`src/rtl/cpu_dbg_pkg.sv`:
```
// Shared definitions for the CPU register-dump streamer.
package cpu_dbg_pkg;

  localparam int unsigned REG_IDX_W      = 5;
  localparam int unsigned WORD_W         = 32;
  localparam int unsigned BYTE_W         = 8;
  localparam int unsigned SETTLE_W       = 4;
  localparam int unsigned BYTES_PER_WORD = 4;
  localparam int unsigned BYTE_CNT_W     = 2;

  typedef enum logic [1:0] {
    ST_IDLE = 2'd0,
    ST_SEL  = 2'd1,
    ST_SEND = 2'd2,
    ST_FIN  = 2'd3
  } dump_state_e;

endpackage

```
`src/rtl/byte_serializer.sv`:
```
// Loads a word and emits it as bytes, MSB first, under a valid/ready handshake.
module byte_serializer
  import cpu_dbg_pkg::*;
(
  input  logic              clk,
  input  logic              rstn,
  input  logic              i_load,
  input  logic [WORD_W-1:0] i_word,
  input  logic              i_ready,
  output logic [BYTE_W-1:0] o_data,
  output logic              o_valid,
  output logic              o_last_acc_c
);

  logic [WORD_W-1:0]     r_shift;
  logic [BYTE_CNT_W-1:0] r_cnt;
  logic                  r_valid;
  logic                  w_acc;

  assign w_acc        = r_valid && i_ready;
  assign o_last_acc_c = w_acc && (r_cnt == BYTE_CNT_W'(BYTES_PER_WORD - 1));
  assign o_data       = r_shift[WORD_W-1 -: BYTE_W];
  assign o_valid      = r_valid;

  // Shift register: load on capture, advance one byte per accepted transfer.
  always_ff @(posedge clk or negedge rstn) begin
    if (!rstn) begin
      r_shift <= '0;
      r_cnt   <= '0;
      r_valid <= 1'b0;
    end else if (i_load) begin
      r_shift <= i_word;
      r_cnt   <= '0;
      r_valid <= 1'b1;
    end else if (w_acc) begin
      if (r_cnt == BYTE_CNT_W'(BYTES_PER_WORD - 1)) begin
        r_valid <= 1'b0;
      end else begin
        r_shift <= {r_shift[WORD_W-BYTE_W-1:0], BYTE_W'(0)};
        r_cnt   <= r_cnt + BYTE_CNT_W'(1);
      end
    end
  end

endmodule

```
`src/rtl/reg_dump_streamer.sv`:
```
// Sweeps the CPU register debug port and streams each register as 4 bytes.
module reg_dump_streamer
  import cpu_dbg_pkg::*;
#(
  parameter int unsigned START_REG = 0,
  parameter int unsigned END_REG   = 31,
  parameter int unsigned SETTLE    = 1
) (
  input  logic                 clk,
  input  logic                 rstn,
  input  logic                 start,
  output logic [REG_IDX_W-1:0] reg_sel,
  input  logic [WORD_W-1:0]    reg_data,
  output logic [BYTE_W-1:0]    out_data,
  output logic                 out_valid,
  input  logic                 out_ready,
  output logic                 busy,
  output logic                 done
);

  // Reject configurations the sweep cannot represent.
  if (END_REG < START_REG || END_REG > 31 || SETTLE < 1 || SETTLE > 15) begin : g_cfg_check
    $error("reg_dump_streamer: illegal START_REG/END_REG/SETTLE");
  end

  dump_state_e          r_state,   w_state;
  logic [REG_IDX_W-1:0] r_reg_sel, w_reg_sel;
  logic [SETTLE_W-1:0]  r_settle,  w_settle;
  logic                 r_busy,    w_busy;
  logic                 r_done,    w_done;
  logic                 w_load;
  logic                 w_last_acc;

  // Registers for the sweep FSM and its registered outputs.
  always_ff @(posedge clk or negedge rstn) begin
    if (!rstn) begin
      r_state   <= ST_IDLE;
      r_reg_sel <= '0;
      r_settle  <= '0;
      r_busy    <= 1'b0;
      r_done    <= 1'b0;
    end else begin
      r_state   <= w_state;
      r_reg_sel <= w_reg_sel;
      r_settle  <= w_settle;
      r_busy    <= w_busy;
      r_done    <= w_done;
    end
  end

  // Next-state logic: settle on each register, capture, then wait for its last byte.
  always_comb begin
    w_state   = r_state;
    w_reg_sel = r_reg_sel;
    w_settle  = r_settle;
    w_busy    = r_busy;
    w_done    = 1'b0;
    w_load    = 1'b0;
    case (r_state)
      ST_IDLE: begin
        if (start) begin
          w_state   = ST_SEL;
          w_reg_sel = REG_IDX_W'(START_REG);
          w_settle  = SETTLE_W'(SETTLE);
          w_busy    = 1'b1;
        end
      end
      ST_SEL: begin
        if (r_settle == '0) begin
          w_load  = 1'b1;
          w_state = ST_SEND;
        end else begin
          w_settle = r_settle - SETTLE_W'(1);
        end
      end
      ST_SEND: begin
        if (w_last_acc) begin
          if (r_reg_sel == REG_IDX_W'(END_REG)) begin
            w_state   = ST_FIN;
            w_reg_sel = '0;
            w_busy    = 1'b0;
            w_done    = 1'b1;
          end else begin
            w_state   = ST_SEL;
            w_reg_sel = r_reg_sel + REG_IDX_W'(1);
            w_settle  = SETTLE_W'(SETTLE);
          end
        end
      end
      ST_FIN: begin
        w_state = ST_IDLE;
      end
      default: begin
        w_state = ST_IDLE;
      end
    endcase
  end

  byte_serializer u_ser (
    .clk          (clk),
    .rstn         (rstn),
    .i_load       (w_load),
    .i_word       (reg_data),
    .i_ready      (out_ready),
    .o_data       (out_data),
    .o_valid      (out_valid),
    .o_last_acc_c (w_last_acc)
  );

  assign reg_sel = r_reg_sel;
  assign busy    = r_busy;
  assign done    = r_done;

endmodule

```
`config.mk`:
```
export PLATFORM = asap7
export DESIGN_NAME = reg_dump_streamer
export DESIGN_NICKNAME = d
export VERILOG_FILES = /design/src/rtl/cpu_dbg_pkg.sv /design/src/rtl/byte_serializer.sv /design/src/rtl/reg_dump_streamer.sv
export SDC_FILE = /design/constraint.sdc
export NUM_CORES = 1
export LEC_CHECK = 0
export BUFFER_PORTS_ARGS = -buffer_cell BUFx2_ASAP7_75t_R
export CAP_MARGIN = 20
export CORE_ASPECT_RATIO = 1.2
export CORE_MARGIN = 3
export CORE_UTILIZATION = 55
export CORNER = BC
export DETAILED_ROUTE_END_ITERATION = 10
export PLACE_DENSITY = 0.9
export SLEW_MARGIN = 30
export SYNTH_ARGS = -nofsm -noshare
export SYNTH_HDL_FRONTEND = slang
export SYNTH_SLANG_ARGS = --single-unit
```
`constraint.sdc`:
```
# times in ps, capacitances in fF
create_clock -name clk -period 360 [get_ports clk]
set_input_delay 54 -clock clk [delete_from_list [all_inputs] [get_ports clk]]
set_output_delay 54 -clock clk [all_outputs]
set_load 1 [all_outputs]
```
**After elaboration in Yosys (flattened, before gate mapping)**

Cells that the tools add are included.

- Latch bits: 0
- Register bits after elaboration: 48
- Bits in writable memories: 0
- Memory bits (read-only): 0
- Memories: 0
- Bits of input ports: 36

- Order comparisons: 0
- Add/sub/neg operators: 3
- Bitwise logic cells: 0
- Shift operators: 0
- Reductions and logical operators: 14
- $mul: 0
- Muxes and demuxes: 32
- Eq/ne operators: 12
- Div/mod/pow operators: 0

Operators by type and width:

| operator | count |
|---|---|
| $mux W32 | 3 |
| $mux W4 | 4 |
| $mux W5 | 3 |
| $mux W2 | 7 |
| $pmux W4 S3 | 1 |
| $mux W1 | 11 |
| $ne A2 B2 Y1 const B | 5 |
| $pmux W5 S2 | 1 |
| $pmux W2 S4 | 1 |
| $eq A2 B2 Y1 const B | 3 |
| $reduce_and A3 Y1 | 2 |
| $reduce_bool A2 Y1 | 3 |
| $add A5 B1 Y5 const B | 1 |
| $eq A5 B5 Y1 const B | 1 |
| $reduce_and A5 Y1 | 1 |
| $logic_not A4 Y1 | 1 |
| $ne A2 B1 Y1 const B | 2 |
| $reduce_and A2 Y1 | 2 |
| $reduce_and A4 Y1 | 1 |
| $sub A4 B1 Y4 const B | 1 |
| $reduce_bool A3 Y1 | 1 |
| $add A2 B1 Y2 const B | 1 |
| $eq A2 B1 Y1 const B | 1 |
| $logic_and A1 B1 Y1 | 2 |
| 2 further kinds | 2 |

**Logic depth before layout (Yosys ltp)**

Gate-level depths: netlist of the first run.

- Depth after elaboration: 5
- Depth in mapped cells: 6
- Mapped depth without buffers: 4

**By module**

Synthesis of the first run repeated with hierarchy kept, for this count alone.

- Cells, all modules: 276
- Area total of the unflattened synthesis: 41.466 um^2

By module, submodules not included:

| module | cells each | area an instance (um^2) | instances |
|---|---|---|---|
| byte_serializer | 197 | 30.181 | 1 |
| reg_dump_streamer | 79 | 11.285 | 1 |

**Worst setup path after synthesis of the first run**

OpenSTA, ideal clock, no wires.

- Path type: input port to flip-flop
- From: in out_ready
- To: reg r_settle[0]
- Path buffers: 2
- Arrival: 183.2 ps
- Data required time: 345.3 ps
- Stages on the path: 6
- Slack: 162.1 ps
- Cells stage by stage: BUFx2 -> INVx1 -> OR5x1 -> BUFx6f -> OAI21x1 -> OA21x2

- Longest elaborated chain between the ends: 4

Ends and longest elaborated chain:

| what | line | RTL |
|---|---|---|
| from (decl) | reg_dump_streamer.sv:16 | `input logic out_ready,` |
| $logic_and A1 B1 Y1 | byte_serializer.sv:20 | `assign w_acc = r_valid && i_ready;` |
| $logic_and A1 B1 Y1 | byte_serializer.sv:21 | `assign o_last_acc_c = w_acc && (r_cnt == BYTE_CNT_W'(BYTES_PER_WORD - 1));` |
| $ne A2 B1 Y1 (no line) | n/a |  |
| $reduce_and A5 Y1 (no line) | n/a |  |
| to (signal assigned) | reg_dump_streamer.sv:45 | `r_settle <= w_settle;` |
| to (decl) | reg_dump_streamer.sv:28 | `logic [SETTLE_W-1:0] r_settle, w_settle;` |

No other way between the ends.
A chain may end at the register's enable or synchronous reset.

**Worst setup path in the final report of the first run**

- From: reg u_ser.r_cnt[0]
- To: reg u_ser.r_shift[1]

- Longest elaborated chain between the ends: 3

Ends and longest elaborated chain:

| what | line | RTL |
|---|---|---|
| from (decl) | byte_serializer.sv:16 | `logic [BYTE_CNT_W-1:0] r_cnt;` |
| from (signal assigned) | byte_serializer.sv:40 | `r_cnt <= r_cnt + BYTE_CNT_W'(1);` |
| $eq A2 B2 Y1 | byte_serializer.sv:36 | `if (r_cnt == BYTE_CNT_W'(BYTES_PER_WORD - 1)) begin` |
| $ne A2 B1 Y1 (no line) | n/a |  |
| $reduce_and A2 Y1 (no line) | n/a |  |
| to (signal assigned) | byte_serializer.sv:32 | `r_shift <= i_word;` |
| to (signal assigned) | byte_serializer.sv:39 | `r_shift <= {r_shift[WORD_W-BYTE_W-1:0], BYTE_W'(0)};` |
| to (decl) | byte_serializer.sv:15 | `logic [WORD_W-1:0] r_shift;` |

No other way between the ends.

==> flow_metrics.py, run 1 <==
metrics = {
    "cells_and_area": {
        "drive_above_1_share_pct": 23.71,
        "layoutNonFillerInstCount": 393,
        "layout_common_cells": "BUFx2 (57), DFFASRHQNx1 (48), TIEHIx1 (48)",
        "finalInstanceArea_um2": 44.12,
        "fin_nets": 364,
        "areaGrowthSynthToFinish_pct": 17.10,
        "diodes": 0,
        "final_common_cell": "BUFx2",
    },
    "clock_tree": {
        "cts_root_buf": "BUFx2",
        "cts_num_sinks": 48,
        "post-cts-setup-buffers": 0,
        "clkTransAtPathRegs_ps": 31,
        "htreeDepth": 2,
        "clk_latency_ps": 41,
        "clock_path_buffers": 2,
        "numCtsBuffers": 5,
        "hold_buffers": 0,
        "cts_tree": "built",
        "cts-resized-gates": 0,
    },
    "critical_path": {
        "crit_arrival_ps": 277,
        "critPathRequiredTime_ps": 389,
        "cp_max_fo": 28,
        "startpoint_type": "flip-flop",
        "r2r_start": "u_ser.r_cnt[0]",
        "cp-startpoint": "u_ser.r_cnt[0]",
        "cp-end-kind": "flip-flop",
        "r2r_slack_ps": 112,
        "crit_type": "flip-flop to flip-flop",
    },
    "place": {
        "gp_congestion": 0.5245,
        "dp.cells": 385,
        "port_buffers": 51,
        "post-dp-hpwl_um": 565.2,
        "place_area_um2": 43.38,
    },
    "power_and_ir_drop": {
        "max-vdd-ir-drop_v": 0.006234,
        "p_leak_nw": 18.05,
        "finalPower_uw": 940.6,
        "power_density_nw_per_um2": 21320,
    },
    "logic_synthesis": {
        "yosys_warnings": 1,
        "synth_flop_cell": "DFFASRHQNx1",
        "synth_comb_area_leader": "compound AO/OA/AOI/OAI gates",
        "syn_area_per_cell_um2": 0.1519,
        "synthAdderAreaFrac_pct": 0,
        "synthSimpleGateAreaFrac_pct": 15.33,
        "yosysSeqAreaShare_pct": 48.30,
        "netlist_instances": 248,
        "synth_compound_area_share_pct": 26.66,
        "syn_area_um2": 37.68,
        "synth-seq-cells": 48,
        "synthXorXnorAreaFrac_pct": 0,
        "async_reset_ff_share_pct": 100.0,
        "synthDistinctLibCells": 26,
    },
    "floorplan": {
        "num_rows": 32,
        "ios": 52,
        "die_y_um": 15.07,
        "core_um2": 64.85,
        "dieArea_um2": 204.2,
        "start_util_pct": 58.09,
        "die_x_um": 13.56,
    },
    "routing": {
        "wl_m3_um": 319,
        "wl_m2_um": 250,
        "routedWlPerCell_um": 1.875,
        "drtPass1Iterations": 4,
        "antenna_left": 0,
        "drc_errors": 0,
        "drt-total-wl_um": 737,
        "vias_per_cell": 6.427,
        "dr.first_iter.drc_count": 78,
        "dr_wl_m4_um": 93,
        "via_count": 2526,
    },
    "worst_hold_path": {
        "hold_class": "input pin to flip-flop",
        "min-delay-start": "reg_data[9]",
    },
    "timing": {
        "slew_viol_final": 0,
        "fin_setup_tns_ps": 0,
        "fin_crit_sh_pct": 68.85,
        "layout_min_cycle_time_ps": 247.9,
        "slew_headroom_pct": 52.81,
        "rsz0062_at_grt": "false",
        "worst-slew-pin-transition_ps": 151.0,
        "fmax_mhz": 4034,
        "final-setup-viol-count": 0,
        "finClkSkew_ps": 3.810,
        "hold_violations": 0,
    },
    "global_route": {
        "grt_max_degree": 59,
        "grt_first_pass_wirelength_um": 1169,
        "grt_pass1_vias": 2415,
        "grt-ovfl-total": 0,
        "grt_usage_pct": 4.365,
    },
    "job": {
        "max_cap_viol_count": 0,
    },
    "outcome": {
        "status": "finished clean",
    },
}
final cells by class:
class | instances | area, um2
well taps | 64 | 1.866
repair buffers | 54 | 4.039
flip-flops and latches | 48 | 18.20
tie cells | 48 | 2.100
inverters | 31 | 1.356
clock buffers | 7 | 0.6707
multi-input cells | 140 | 15.82
clock inverters | 1 | 0.07290
fillers | 338 | 20.73
sequential cells by signal, indices dropped and copies added, names as in the netlist:
name / flops
r_settle: 4
done: 1
u_ser.o_valid: 1
reg_sel: 5
u_ser.r_shift: 32
u_ser.r_cnt: 2
r_state: 2
busy: 1
power breakdown:
part           internal, mW  switching [mW]  leakage (nW)
sequential            0.305          0.0702          5.46
combinational         0.224           0.236          12.1
clock                0.0429          0.0620         0.538
worst paths after layout:
check | endpoint | cells after the start
max | u_ser.r_shift[1] | 5
min | u_ser.r_shift[9] | 2
max reg2reg | u_ser.r_shift[1] | 5
min reg2reg | busy | 1
max in group asynchronous | u_ser.r_cnt[0] | 1
min in group asynchronous | u_ser.r_shift[27] | 1
per-stage QoR:
stage | setup slack [ps] | util (%) | hold WS (ps)
after detailed placement | 111.8 | 66.88 | 38.62
after global routing | 102.9 | 68.03 | 19.33
final | 112.1 | 68.03 | 21.42
after floorplan | 162.1 | - | 37.10
after CTS | 115.0 | 68.03 | 21.01
after global placement | 114.4 | 66.88 | 38.39
cells in the mapped netlist, types with 3 or more instances:
cell | number | share of area, %
DFFASRHQNx1 | 48 | 48
AND3x1 | 9 | 2.1
AND2x2 | 3 | 0.70
AND4x1 | 25 | 6.8
BUFx3 | 5 | 1.2
OA21x2 | 4 | 1.1
NAND2x1 | 4 | 0.93
OR2x2 | 3 | 0.70
BUFx2 | 21 | 4.1
OAI21x1 | 8 | 2.5
INVx1 | 31 | 3.6
AO21x1 | 35 | 8.1
OA211x2 | 5 | 1.5
OR5x1 | 3 | 0.93
AOI211x1 | 24 | 11
OR3x1 | 5 | 1.2
kinds of logic after synthesis:
logic type,Yosys count
buffers and inverters,59
flip-flops,48
AND/OR/NAND/NOR,58
other,1
AO/OA/AOI/OAI,82
layer usage:
| metal | share of wire, % | global-route usage (%) | vias to the layer above |
|---|---|---|---|
| M3 | 43 | 7.528 | 149 |
| M6 | 0 | 0 | 0 |
| M2 | 34 | 9.008 | 1346 |
| M5 | 9.9 | 2.857 | 2 |
| M4 | 13 | 2.256 | 38 |
| M7 | 0 | 0 | - |
| M1 | - | - | 991 |
critical path: stages (launching register included):
cell         delay [ps]
DFFASRHQNx1          54
OR2x2                47
NAND3x1              64
BUFx6f               32
AND3x1               20
AO21x1               12
Note: power is estimated with default switching activity, not from simulation.
==> run 2, diff against run 1 <==
CORE_UTILIZATION = 51   (was 55)
PLACE_DENSITY = 0.88   (was 0.9)
clock period = 220 ps   (was 360 ps; I/O delays follow)
==> flow_metrics.py, run 2 (synthesis results as in run 1) <==
metrics = {
    "critical_path": {
        "critPathRequiredTime_ps": 187,
        "crit_arrival_ps": 176,
        "critPathMaxStageDelay_ps": 60,
        "worstPathCellList": "INVx1 > BUFx3 > BUFx2",
        "startpoint_type": "flip-flop",
        "slowest_stage": "DFFASRHQNx1",
        "cp-end-kind": "output port",
        "cp_max_fo": 26,
        "crit_type": "flip-flop to output port",
    },
    "cells_and_area": {
        "final_common_cell": "BUFx2",
        "utilization_pct": 67.74,
        "areaGrowthSynthToFinish_pct": 24.57,
        "regMostFlops": "u_ser.r_shift",
        "layoutNonFillerInstCount": 431,
        "layout_common_cells": "BUFx2 (87), DFFASRHQNx1 (48), TIEHIx1 (48)",
        "largest_reg_flops": 32,
        "drive_above_1_share_pct": 31.23,
        "fin_nets": 401,
        "diodes": 0,
    },
    "power_and_ir_drop": {
        "p_leak_nw": 19.93,
        "max-vdd-ir-drop_v": 0.009075,
        "power_density_nw_per_um2": 33340,
    },
    "floorplan": {
        "die_x_um": 13.85,
        "num_rows": 33,
        "die_y_um": 15.42,
        "ios": 52,
        "start_util_pct": 54.38,
        "core_um2": 69.28,
        "dieArea_um2": 213.4,
    },
    "global_route": {
        "grt_first_pass_wirelength_um": 1253,
        "grt-ovfl-total": 0,
        "grt_max_degree": 49,
        "grt_usage_pct": 4.424,
        "grt_pass1_vias": 2432,
    },
    "place": {
        "gp_congestion": 0.5150,
        "port_buffers": 51,
        "dp.cells": 393,
        "post-dp-hpwl_um": 591,
    },
    "routing": {
        "dr_wl_m4_um": 85,
        "vias_per_cell": 6.332,
        "routedWlPerCell_um": 1.863,
        "via_count": 2729,
        "wl_m3_um": 385,
        "dr.first_iter.drc_count": 93,
        "drc_errors": 0,
        "wl_m2_um": 266,
        "drtPass1Iterations": 4,
        "antenna_left": 0,
        "drt-total-wl_um": 803,
    },
    "timing": {
        "hold_ws_ps": 3.194,
        "fin_crit_sh_pct": 95.04,
        "worst-slew-pin-transition_ps": 151.9,
        "rsz0062_at_grt": "false",
        "hold_violations": 0,
        "finClkSkew_ps": 3.931,
        "layout_min_cycle_time_ps": 209.1,
        "fmax_mhz": 4783,
        "slew_viol_final": 0,
        "slew_headroom_pct": 52.53,
        "fin_setup_tns_ps": 0,
        "final-setup-viol-count": 0,
    },
    "clock_tree": {
        "htreeDepth": 2,
        "clkTransAtPathRegs_ps": 29,
        "cts-resized-gates": 0,
        "numCtsBuffers": 5,
        "cts_num_sinks": 48,
        "clk_latency_ps": 41,
        "cts_tree": "built",
        "hold_buffers": 0,
        "post-cts-setup-buffers": 0,
        "clock_path_buffers": 2,
        "cts_root_buf": "BUFx2",
    },
    "outcome": {
        "status": "finished clean",
    },
    "job": {
        "max_cap_viol_count": 0,
    },
    "worst_hold_path": {
        "hold_class": "input pin to flip-flop",
    },
}
run 2: cell count changes in the layout (fill, tap and decap cells not counted):
cell    change
INVx3       -1
BUFx2      +30
BUFx12      -1
BUFx3       +6
BUFx8       +2
run 2: layout make-up:
| cell class | count | area (um2) |
|---|---|---|
| fillers | 349 | 22.35 |
| flip-flops and latches | 48 | 18.20 |
| multi-input cells | 140 | 15.82 |
| repair buffers | 91 | 6.823 |
| tie cells | 48 | 2.100 |
| well taps | 66 | 1.925 |
| inverters | 31 | 1.356 |
| clock buffers | 7 | 0.7144 |
run 2: power by group:
part | internal [mW] | total, mW | switching, mW
clock network | 0.0718 | 0.169 | 0.0972
registers | 0.499 | 0.608 | 0.108
logic | 0.382 | 0.788 | 0.407
run 2: final timing paths:
check / from / end / slack [ps] / depth (start not counted)
setup / recovery: u_ser.o_valid / out_valid / 11 / 3
hold / removal: reg_data[15] / u_ser.r_shift[15] / 3 / 2
setup reg to reg: r_settle[2] / u_ser.r_shift[16] / 27 / 5
hold reg to reg: busy / busy / 38 / 1
max in group asynchronous: rstn / reg_sel[0] / 171 / 1
min in group asynchronous: rstn / u_ser.r_shift[17] / 17 / 1
run 2: critical path, delay by kind of cell (launching register included):
kind / cells / cell delay, ps
buf+inv: 3 / 73
flops: 1 / 60
run 2: through the flow:
step                      area (um2)  worst slack [ps]  power, mW
after global routing           46.93             3.620      1.629
after CTS                      44.67             10.40      1.554
final                          46.93             10.90      1.565
after floorplan                39.73             27.43      1.312
after global placement         43.96             39.92      1.373
after detailed placement       43.96             38.40      1.389
run 2: metal layers:
layer,part of all wire (%),global-route usage (%)
M7,0,0
M2,33,8.863
M5,8.1,3.233
M3,48,7.918
M4,11,1.847
M6,0,0
